**src/rtl/pc_unit.sv**
```systemverilog
// Program counter unit: sequential, branch, JAL, JALR and trap-return sequencing with misaligned-target trap.
// Optional macro RVC_EN enables 16-bit compressed increments and halfword-aligned targets.
module pc_unit #(
    parameter int               dataW      = 32,
    parameter logic [dataW-1:0] RESET_ADDR = '0,
    parameter logic [dataW-1:0] TRAP_ADDR  = dataW'(32'h100)
) (
    input  logic             clock,
    input  logic             reset,
    input  logic             Stall,
    input  logic             EQ,
    input  logic             NE,
    input  logic             LT,
    input  logic             LTU,
    input  logic             GE,
    input  logic             GEU,
    input  logic             BranchControl,
    input  logic [2:0]       PCBranchType,
    input  logic             JumpControl,
    input  logic             JumpReg,
    input  logic [dataW-1:0] JumpBase,
    input  logic [dataW-1:0] BranchOffset,
    input  logic             TrapReturn,
    input  logic             Compressed,
    output logic [dataW-1:0] ProgAddr,
    output logic [dataW-1:0] LinkAddr,
    output logic             MisalignTrap,
    output logic [dataW-1:0] EPC,
    output logic [dataW-1:0] BadAddr
);

    localparam logic [0:0] RUN  = 1'b0;
    localparam logic [0:0] TRAP = 1'b1;

    logic [0:0]       state;
    logic [dataW-1:0] incr;
    logic [dataW-1:0] relTarget;
    logic [dataW-1:0] jalrSum;
    logic [dataW-1:0] jalrTarget;
    logic [dataW-1:0] redirTarget;
    logic             redirect;
    logic             branchTaken;
    logic             misaligned;

`ifdef RVC_EN
    assign incr = Compressed ? dataW'(2) : dataW'(4);
`else
    logic unusedCompressed;
    assign unusedCompressed = Compressed;
    assign incr = dataW'(4);
`endif

    assign relTarget  = ProgAddr + BranchOffset;
    assign jalrSum    = JumpBase + BranchOffset;
    assign jalrTarget = {jalrSum[dataW-1:1], 1'b0};
    assign LinkAddr   = ProgAddr + incr;

    always_comb begin
        branchTaken = 1'b0;
        case (PCBranchType)
            3'd0:    branchTaken = EQ;
            3'd1:    branchTaken = NE;
            3'd2:    branchTaken = LT;
            3'd3:    branchTaken = LTU;
            3'd4:    branchTaken = GE;
            3'd5:    branchTaken = GEU;
            default: branchTaken = 1'b0;
        endcase
        branchTaken = branchTaken & BranchControl;
    end

    // Only the highest-priority redirect supplies the target
    always_comb begin
        redirect    = 1'b1;
        redirTarget = relTarget;
        if (JumpReg) begin
            redirTarget = jalrTarget;
        end else if (JumpControl || branchTaken) begin
            redirTarget = relTarget;
        end else begin
            redirect = 1'b0;
        end
    end

`ifdef RVC_EN
    assign misaligned = redirTarget[0];
`else
    assign misaligned = |redirTarget[1:0];
`endif

    always_ff @(posedge clock) begin
        if (!reset) begin
            ProgAddr     <= RESET_ADDR;
            EPC          <= '0;
            BadAddr      <= '0;
            MisalignTrap <= 1'b0;
            state        <= RUN;
        end else begin
            case (state)
                RUN: begin
                    MisalignTrap <= 1'b0;
                    if (TrapReturn) begin
                        ProgAddr <= EPC + incr;
                    end else if (Stall) begin
                        ProgAddr <= ProgAddr;
                    end else if (redirect && misaligned) begin
                        ProgAddr     <= TRAP_ADDR;
                        EPC          <= ProgAddr;
                        BadAddr      <= redirTarget;
                        MisalignTrap <= 1'b1;
                        state        <= TRAP;
                    end else if (redirect) begin
                        ProgAddr <= redirTarget;
                    end else begin
                        ProgAddr <= ProgAddr + incr;
                    end
                end
                // Trap handler entry is held for exactly one cycle, ignoring all requests
                TRAP: begin
                    MisalignTrap <= 1'b0;
                    state        <= RUN;
                end
                default: begin
                    MisalignTrap <= 1'b0;
                    state        <= RUN;
                end
            endcase
        end
    end

endmodule

```
**config.mk**
```make
export PLATFORM = asap7
export DESIGN_NAME = pc_unit
export DESIGN_NICKNAME = d
export VERILOG_FILES = /design/src/rtl/pc_unit.sv
export SDC_FILE = /design/constraint.sdc
export NUM_CORES = 1
export LEC_CHECK = 0
export ABC_AREA = 1
export BUFFER_PORTS_ARGS = -buffer_cell BUFx2_ASAP7_75t_R
export CORE_MARGIN = 3
export CORE_UTILIZATION = 55
export CORNER = TC
export CTS_CLUSTER_DIAMETER = 50
export CTS_CLUSTER_SIZE = 25
export DETAILED_ROUTE_END_ITERATION = 12
export MAX_ROUTING_LAYER = M5
export PLACE_DENSITY_LB_ADDON = 0.05
export RECOVER_POWER = 100
export SLEW_MARGIN = 20
export SYNTH_ARGS = -nofsm -noshare
export SYNTH_HDL_FRONTEND = slang
export SYNTH_SLANG_ARGS = --single-unit
export TNS_END_PERCENT = 20
```
**constraint.sdc**
```tcl
# times in ps, capacitances in fF
create_clock -name clock -period 420 [get_ports clock]
set_clock_uncertainty 5 [all_clocks]
set_input_delay 63 -clock clock [delete_from_list [all_inputs] [get_ports clock]]
set_output_delay 63 -clock clock [all_outputs]
set_load 0.5 [all_outputs]
```
==> results of run 1 <==
## metrics by stage
| stage | setup slack (ps) | hold WS [ps] | total power [W] |
|---|---|---|---|
| after floorplan | 43.64 | 46.38 | 0.0007849 |
| after global placement | 4.941 | 48.50 | 0.0008978 |
| after detailed placement | 5.638 | 48.35 | 0.0009014 |
| after CTS | -21.42 | 22.98 | 0.001094 |
| after global routing | -30.86 | 22.78 | 0.001130 |
| final | -16.92 | 26.36 | 0.001095 |
## worst max-delay path: stages, from the launching register on
cell and delay (ps):
DFFHQNx2 80, OR4x1 50, NOR2x2 20, BUFx3 24
AND2x2 23, NAND2x1 14, OR3x1 31, XOR2x2 36
BUFx2 21
## sequential cells by signal, summed over array words and instances, names as in the netlist
name / cells
EPC: 32
BadAddr: 32
state: 1
ProgAddr: 32
## where the power goes
group	internal [W]	leakage, nW	switching (W)
sequential	0.000303	21.9	0.0000186
clock	0.000103	3.10	0.0000981
combinational	0.000236	149	0.000336
total	0.000642	174	0.000453
## how the worst min path moves through the flow
stage	startpoint	cells after the start	endpoint
6_report	Stall	4	state$_SDFF_PP0_
5_1_grt	Stall	4	state$_SDFF_PP0_
4_1_cts	Stall	4	state$_SDFF_PP0_
3_5_place_dp	BadAddr[0]$_SDFFE_PN0P_	1	BadAddr[0]$_SDFFE_PN0P_
3_3_place_gp	BadAddr[1]$_SDFFE_PN0P_	1	BadAddr[1]$_SDFFE_PN0P_
2_1_floorplan	BadAddr[0]$_SDFFE_PN0P_	1	BadAddr[0]$_SDFFE_PN0P_
## metal layers
layer	up-vias	track usage (%)	routed length, µm
M1	5749	-	-
M2	8089	21.52	1853
M3	821	21.94	2536
M4	146	4.091	570
M5	0	2.374	210
M6	0	-	0
M7	-	-	0
## area by class of cell
class                      instances  area (µm²)
timing repair buffer             260       20.40
clock inverter                     2      0.1458
fill                            1999       116.0
inverter                         253       11.45
multi-input combinational       1230       133.3
tap                              130       3.791
clock buffer                      14       2.143
sequential                        97       28.36
## cell families after synthesis
family / share of synthesized area [%]
compound gates: 37.78
simple gates: 24.87
buf+inv: 9.967
xor+xnor: 11.37
flops: 15.79
fa+ha+maj: 0.2278
## cell usage in the layout, fill, tap and decap left out, types with 12 or more instances in the layout
master / netlist / layout
AOI21x1: 183 / 183
NAND2x1: 193 / 192
INVx2: 19 / 20
AND3x1: 16 / 16
DFFHQNx1: 97 / 92
AND2x2: 53 / 53
BUFx3: 22 / 39
AO21x1: 96 / 96
NOR2x1: 158 / 156
BUFx2: 45 / 211
XNOR2x2: 42 / 42
INVx1: 232 / 230
BUFx6f: 4 / 12
OA21x2: 174 / 174
OAI21x1: 142 / 142
XOR2x2: 85 / 85
## repair_timing
| action | CTS | global route |
|---|---|---|
| endpoints found under the setup margin | 13 | 15 |
| pin swaps | 10 | 9 |
| gates resized for setup | 13 | 8 |
| setup buffers | 14 | 5 |
| hold buffers | 0 | 0 |
==> summary.txt, run 1 <==
Critical path endpoint - LinkAddr[15]
Non-Filler Instances - 1986
Reg2reg start - ProgAddr[1]$_SDFFE_PN0P_
Avg Vias per Cell - 7.455
Final setup violation count - 13
Leakage power - 174.4 nW
Post-synth net total - 1740
DR iter-0 viols - 178
Syn Area/Cell - 0.1081 µm²
Vias in the first global route - 13222
Ports - 210
Synth warn - 1
Failing checks - negative setup slack
Max Cap Violations - 0
First-pass GRT wire length - 7.584 mm
Placer Congestion - 0.6748
Max-slew violations - 0
Most common cell in the synthesized netlist - INVx1
Total global routing overflow - 0
Later-pin clock latency in the skew report - 70 ps
Clock transition at the registers of the reported paths - 29 ps
Crit path max fanout - 5
RSZ-0062 raised after global routing - yes
DR WL/cell - 2.603 µm
CP Class - reg2out
Period minus WS final - 436.9 ps
DR DRC count - 0
Tcrit/Tclk final - 104.0%
Area Growth Syn to Fin - 11.41%
Area contributors post-synth - DFFHQNx1, AOI21x1, OA21x2
RR Endpoint - EPC[11]$_SDFFE_PN0P_
Fin. Hold Viols - 0
Total GRT Usage - 13.47%
Layout cell share with drive strength beyond 1 - 37.07%
CTS Sinks - 97
Die span in x - 24.05 µm
DIE AREA - 578.4 µm²
Dpl cells - 1951
Peak VDD IR - 2033 µV
First-pass detailed-route iteration total - 4
Dominant cell type by area after synthesis - DFFHQNx1
Cells after Synth - 1657
Initial Utilization - 56.78%
Final worst slack - -16.92 ps
CTS buffer count - 9
Number of nets with antenna violations after routing - 0
Crit. End Element - output port
Total Wirelength - 5.170 mm
Outcome - finished, violations left
Largest net degree at the start of global routing - 64
Worst Setup SP - ProgAddr[8]$_SDFFE_PN0P_
CTS tree - built
Worst-case reg-to-reg path depth - 8
Crit path arrival time - 369 ps
Cell variety after synth - 43
Via Count - 14805
Slew @ Worst Pin - 186.5 ps
Fmax - 2289 MHz
H-Tree Depth - 3
Synthesis-stage register bit count - 97
Fin area - 199.6 µm²
Flop2flop setup slack - 19 ps
PwrDens - 5484 nW/µm²
Nets - 1934
HPWL Detailed - 4.453 mm
Post-synthesis sequential area ratio - 15.79%
CP startpoint kind - flip-flop
Core Rows - 65
Synth top cells by count - INVx1, NAND2x1, AOI21x1
Bufs on Longest Clock Path - 2
Post-Syn Area - 179.2 µm²
Synth async-reset ratio - 0%
Root Buffer - BUFx4
Yosys top cell area share - 15.79%
Core box area - 315.6 µm²
Most used flip-flop cell after synthesis - DFFHQNx1
Worst min path class - in2reg
Slew margin rel. - 41.70%
Ant diodes - 0
Data required, critical path - 352 ps
Chip height - 24.05 µm
Setup TNS - -127.1 ps
DP Area - 195.2 µm²
Port Buf Inserts - 208
End-of-flow core utilization - 63.26%
Note: power is estimated with default switching activity, not from simulation.
==> inputs of run 2 (changes only) <==
--- a/config.mk
+++ b/config.mk
@@ -7,7 +7,6 @@
 export LEC_CHECK = 0
 export ABC_AREA = 1
 export BUFFER_PORTS_ARGS = -buffer_cell BUFx2_ASAP7_75t_R
-export CORE_MARGIN = 3
 export CORE_UTILIZATION = 55
 export CORNER = TC
 export CTS_CLUSTER_DIAMETER = 50
==> run 2 against run 1 <==
Effect of this change: setup slack worse by 6.0 ps; combinational power fell by 1%; clock power fell by 11%; design area fell by 0.39%; the run ends with max-slew violations, negative setup slack unresolved; die area decreased by 30%; clock-buffer cell count is 1 lower; highest routed layer unchanged; wire length down 10%; critical path type unchanged; critical path depth increased by 4; utilization shrank 1.2 points; sequential power is essentially flat.
==> summary.txt, run 2 (same netlist as run 1, synthesis figures left out) <==
Total Wirelength - 4.633 mm (-10%)
Layout cell share with drive strength beyond 1 - 36.66% (-0.41 points)
Final worst slack - -22.95 ps (-6.028 ps)
Period minus WS final - 442.9 ps (+6.028 ps)
Overall power - 0.001068 W (-2.4%)
Max Cap Violations - 0 (unchanged)
Data required, critical path - 352 ps (about the same)
Placer Congestion - 0.6911 (+2.4%)
Clock transition at the registers of the reported paths - 32 ps (+3 ps)
Worst-case reg-to-reg path depth - 14 (+6)
Bufs on Longest Clock Path - 2 (unchanged)
Total GRT Usage - 17.82% (+4.4 points)
H-Tree Depth - 3 (unchanged)
Via Count - 14584 (-1.5%)
Crit. End Element - output port
First-pass GRT wire length - 6.997 mm (-7.7%)
Setup TNS - -200.8 ps (-73.67 ps)
Worst min path class - in2reg
CTS Hold Buffers Added - 0 (unchanged)
Fmax - 2258 MHz (-1.4%)
Hold WS - 28.84 ps (+2.484 ps)
Later-pin clock latency in the skew report - 69 ps (about the same)
RSZ-0062 raised after global routing - yes
WHS Path Cells - 4 (unchanged)
Peak VDD IR - 3046 µV (+50%)
Nets - 1930 (-0.21%)
CP startpoint kind - flip-flop
DR WL/cell - 2.335 µm (-10%)
Final setup violation count - 13 (unchanged)
Fin. Hold Viols - 0 (unchanged)
Largest net degree at the start of global routing - 64 (unchanged)
CTS tree - built
Biggest regs - BadAddr (32), EPC (32), ProgAddr (32)
Area Growth Syn to Fin - 10.97%
DIE AREA - 402.0 µm² (-30%)
Slew margin rel. - -6.360% (-48 points)
Number of nets with antenna violations after routing - 0 (unchanged)
Die span in x - 20.05 µm (-17%)
Chip height - 20.05 µm (-17%)
CP Class - reg2out
Fin area - 198.8 µm² (-0.39%)
Failing checks - max-slew violations, negative setup slack
Initial Utilization - 55.92% (-0.86 points)
Root Buffer - BUFx4
Total global routing overflow - 0 (unchanged)
Core Rows - 66 (+1.5%)
Ant diodes - 0 (unchanged)
Leakage power - 173.2 nW (-0.72%)
DP Area - 194.6 µm² (-0.27%)
Most frequent cells in the layout - INVx1, BUFx2, NAND2x1, AOI21x1, OA21x2
CTS buffer count - 9 (unchanged)
Ports - 210 (unchanged)
Tcrit/Tclk final - 105.5% (+1.4 points)
Vias in the first global route - 13140 (-0.62%)
Most frequent standard cell in the layout excluding fill and tap cells - INVx1
Crit path max fanout - 4 (-1)
First-pass detailed-route iteration total - 3 (-1)
Pre-CTS setup slack - 10.99 ps (+5.355 ps)
Avg Vias per Cell - 7.351 (-1.4%)
Crit path arrival time - 375 ps (+6 ps)
CTS Sinks - 97 (unchanged)
Core box area - 320.4 µm² (+1.5%)
DR DRC count - 0 (unchanged)
Port Buf Inserts - 208 (unchanged)
Outcome - finished, violations left
Max-slew violations - 48 (+48)
PwrDens - 5371 nW/µm² (-2.1%)
HPWL Detailed - 3.962 mm (-11%)
DR iter-0 viols - 223 (+25%)
Slew @ Worst Pin - 340.4 ps (+153.8 ps)
-- run 2: cell count changes in the layout (fill, tap and decap cells not counted), sizes merged --
cell,delta
BUF,-5
INV,+1
-- run 2: what timing repair did --
item,CTS,global route
setup buffers,13,6
pin swaps,10,11
endpoints found under the setup margin,11,16
resized for setup,12,10
-- run 2: area by class of cell --
cell class,instances,area (µm²)
inverter,253,11.45
fill,2026,121.6
sequential,97,28.33
tap,132,3.849
timing repair buffer,256,19.90
multi-input combinational,1230,133.3
clock inverter,3,0.2187
clock buffer,13,1.750
-- run 2: path summary, 6_finish.rpt --
kind	startpoint	to	slack (ps)
setup / recovery	ProgAddr[3]$_SDFFE_PN0P_	LinkAddr[25]	-23
hold / removal	Stall	state$_SDFF_PP0_	29
setup reg to reg	ProgAddr[3]$_SDFFE_PN0P_	ProgAddr[23]$_SDFFE_PN0P_	19
hold reg to reg	BadAddr[0]$_SDFFE_PN0P_	BadAddr[0]$_SDFFE_PN0P_	48
-- run 2: worst max-delay path, stage by stage (launching register included) --
cell	delay (ps)
DFFHQNx1	68
NOR2x2	17
AND2x4	23
NAND2x2	14
NOR2x2	19
NAND3x2	26
NOR2x2	20
BUFx6f	23
NAND3x2	13
NOR2x1	16
XOR2x2	39
INVx1	9
BUFx3	17
-- run 2: through the flow --
| stage | utilization [%] | std cells |
|---|---|---|
| final | 62.05 | 1984 |
| after detailed placement | 60.74 | 1949 |
| after CTS | 61.86 | 1978 |
| after floorplan | - | 1657 |
| after global placement | 60.74 | 1949 |
| after global routing | 62.05 | 1984 |
-- run 2: power by group --
group,internal (W),switching (W),total [W]
Combinational,0.000234,0.000331,0.000565
Clock,0.0000819,0.0000973,0.000179
Sequential,0.000303,0.0000209,0.000324
-- run 2: layer usage --
metal	GRT usage (%)	vias up	wire length (µm)
M2	30.99	8000	1790
M5	1.706	0	98
M6	-	0	0
M7	-	-	0
M4	2.414	135	312
M3	30.52	708	2431
M1	-	5741	-
==> inputs of run 3 (changes only) <==
--- a/config.mk
+++ b/config.mk
@@ -13,7 +13,7 @@
 export CTS_CLUSTER_SIZE = 25
 export DETAILED_ROUTE_END_ITERATION = 12
 export MAX_ROUTING_LAYER = M5
-export PLACE_DENSITY_LB_ADDON = 0.05
+export PLACE_DENSITY = 0.83
 export RECOVER_POWER = 100
 export SLEW_MARGIN = 20
 export SYNTH_ARGS = -nofsm -noshare
==> run 3 against run 2 <==
Effect of this change: the run ends with negative setup slack unresolved; setup slack lost 0.69 ps; fmax shrank 0.16%; hold slack lost 2.4 ps; non-clock buffer count grew 7; combinational power is essentially flat; clock-buffer cell count shrank 3; clock power shrank 11%; critical path depth shrank 1; die area is the same; sequential share of layout area is essentially flat; via count grew 1.5%; critical path type unchanged; largest power group unchanged.
==> summary.txt, run 3 (same netlist as run 1, synthesis figures left out) <==
Die span in x - 20.05 µm (unchanged)
Slew @ Worst Pin - 194.1 ps (-146.3 ps)
Data required, critical path - 352 ps (about the same)
Worst min path class - in2reg
Ant diodes - 0 (unchanged)
Number of nets with antenna violations after routing - 0 (unchanged)
HPWL Detailed - 3.839 mm (-3.1%)
Period minus WS final - 443.6 ps (+0.6909 ps)
Slew margin rel. - 39.36% (+46 points)
Port Buf Inserts - 208 (unchanged)
H-Tree Depth - 3 (unchanged)
Total GRT Usage - 17.31% (-0.51 points)
WHS Path Cells - 4 (unchanged)
Overall power - 0.001049 W (-1.8%)
Later-pin clock latency in the skew report - 72 ps (+3 ps)
DIE AREA - 402.0 µm² (unchanged)
DR iter-0 viols - 163 (-27%)
Chip height - 20.05 µm (unchanged)
Fmax - 2254 MHz (-0.16%)
Largest net degree at the start of global routing - 64 (unchanged)
Clock transition at the registers of the reported paths - 37 ps (+5 ps)
CTS Sinks - 97 (unchanged)
Root Buffer - BUFx4
Crit path arrival time - 376 ps (about the same)
First-pass detailed-route iteration total - 4 (+1)
Initial Utilization - 55.92% (unchanged)
CP startpoint kind - flip-flop
CTS Hold Buffers Added - 0 (unchanged)
DR DRC count - 0 (unchanged)
First-pass GRT wire length - 6.914 mm (-1.2%)
CTS tree - built
Layout cell share with drive strength beyond 1 - 37.01% (+0.35 points)
Core box area - 320.4 µm² (unchanged)
Final worst slack - -23.64 ps (-0.6909 ps)
Ports - 210 (unchanged)
Non-Filler Instances - 1991 (+0.35%)
Area Growth Syn to Fin - 11.22%
Outcome - finished, violations left
DR WL/cell - 2.261 µm (-3.2%)
Dpl cells - 1949 (unchanged)
Placer Congestion - 0.6958 (+0.68%)
CTS buffer count - 9 (unchanged)
PwrDens - 5262 nW/µm² (-2.0%)
Total Wirelength - 4.502 mm (-2.8%)
Most frequent standard cell in the layout excluding fill and tap cells - INVx1
Leakage power - 173.8 nW (+0.38%)
Nets - 1937 (+0.36%)
Avg Vias per Cell - 7.438 (+1.2%)
Hold WS - 26.49 ps (-2.354 ps)
Pre-CTS setup slack - 13.19 ps (+2.196 ps)
Max Cap Violations - 0 (unchanged)
RSZ-0062 raised after global routing - yes
Max-slew violations - 0 (-100%)
Peak VDD IR - 2305 µV (-24%)
Tcrit/Tclk final - 105.6% (+0.16 points)
Crit. End Element - output port
Most frequent cells in the layout - INVx1, BUFx2, NAND2x1, AOI21x1, OA21x2
Fin. Hold Viols - 0 (unchanged)
CP Class - reg2out
Via Count - 14810 (+1.5%)
Total global routing overflow - 0 (unchanged)
Failing checks - negative setup slack
Worst-case reg-to-reg path depth - 11 (-3)
# fillers - 1839 (-9.2%)
Crit path max fanout - 4 (unchanged)
Biggest regs - BadAddr (32), EPC (32), ProgAddr (32)
Vias in the first global route - 13469 (+2.5%)
Bufs on Longest Clock Path - 2 (unchanged)
Core Rows - 66 (unchanged)
Final setup violation count - 14 (+1)
[run 3: changes by cell type in the layout (fill, tap and decap cells not counted), sizes merged]
cell	change
INV	+3
BUF	+4
[run 3: timing repair]
action                                  in CTS  in global routing
endpoints found under the setup margin      12                 21
cloned                                       0                  0
gates resized for setup                     18                  6
pin swaps                                   13                 12
setup buffers                               14                 12
[run 3: where the power goes]
part | internal (W) | leakage (nW) | switching, W
Combinational | 0.000236 | 150 | 0.000331
Sequential | 0.000303 | 21.9 | 0.0000195
Clock | 0.0000524 | 2.00 | 0.000106
[run 3: metal layers]
layer	global-route usage [%]	vias up	routed length [µm]	share of wire [%]
M1	-	5755	-	-
M2	28.96	8008	1568	35
M3	30.13	917	2377	53
M4	2.607	130	450	10
M5	2.017	0	105	2.3
M6	-	0	0	0
M7	-	-	0	0
[run 3: worst max-delay path, cell delays in order (launching register included)]
cell and delay [ps]:
DFFHQNx1 72, INVx1 34, AND4x1 47, NAND3x2 18, NOR2x2 20, NAND2x2 15
BUFx6f 21, NOR2x2 10, INVx1 8, OA21x2 26, NOR2x1 12, BUFx3 17
[run 3: path summary, 6_finish.rpt]
| path | startpoint | endpoint | slack (ps) |
|---|---|---|---|
| setup / recovery | ProgAddr[17]$_SDFFE_PN0P_ | LinkAddr[29] | -24 |
| hold / removal | Stall | state$_SDFF_PP0_ | 26 |
| setup reg to reg | ProgAddr[1]$_SDFFE_PN0P_ | ProgAddr[28]$_SDFFE_PN0P_ | 9 |
| hold reg to reg | BadAddr[1]$_SDFFE_PN0P_ | BadAddr[1]$_SDFFE_PN0P_ | 47 |
[run 3: through the flow]
stage	setup TNS (ps)	util [%]	cell area (µm²)
after floorplan	0	-	179.2
after global placement	0	60.74	194.6
after detailed placement	0	60.74	194.6
after CTS	-269.2	61.83	198.1
after global routing	-420.6	62.19	199.3
final	-228.7	62.19	199.3
[run 3: cell type report]
type	count	area (µm²)	share of cell area, %
clock buffer	10	1.035	0.5194
clock inverter	6	0.6269	0.3146
inverter	253	11.42	5.728
multi-input combinational	1230	133.5	67.00
sequential	97	28.34	14.22
tap	132	3.849	1.931
timing repair buffer	263	20.50	10.29
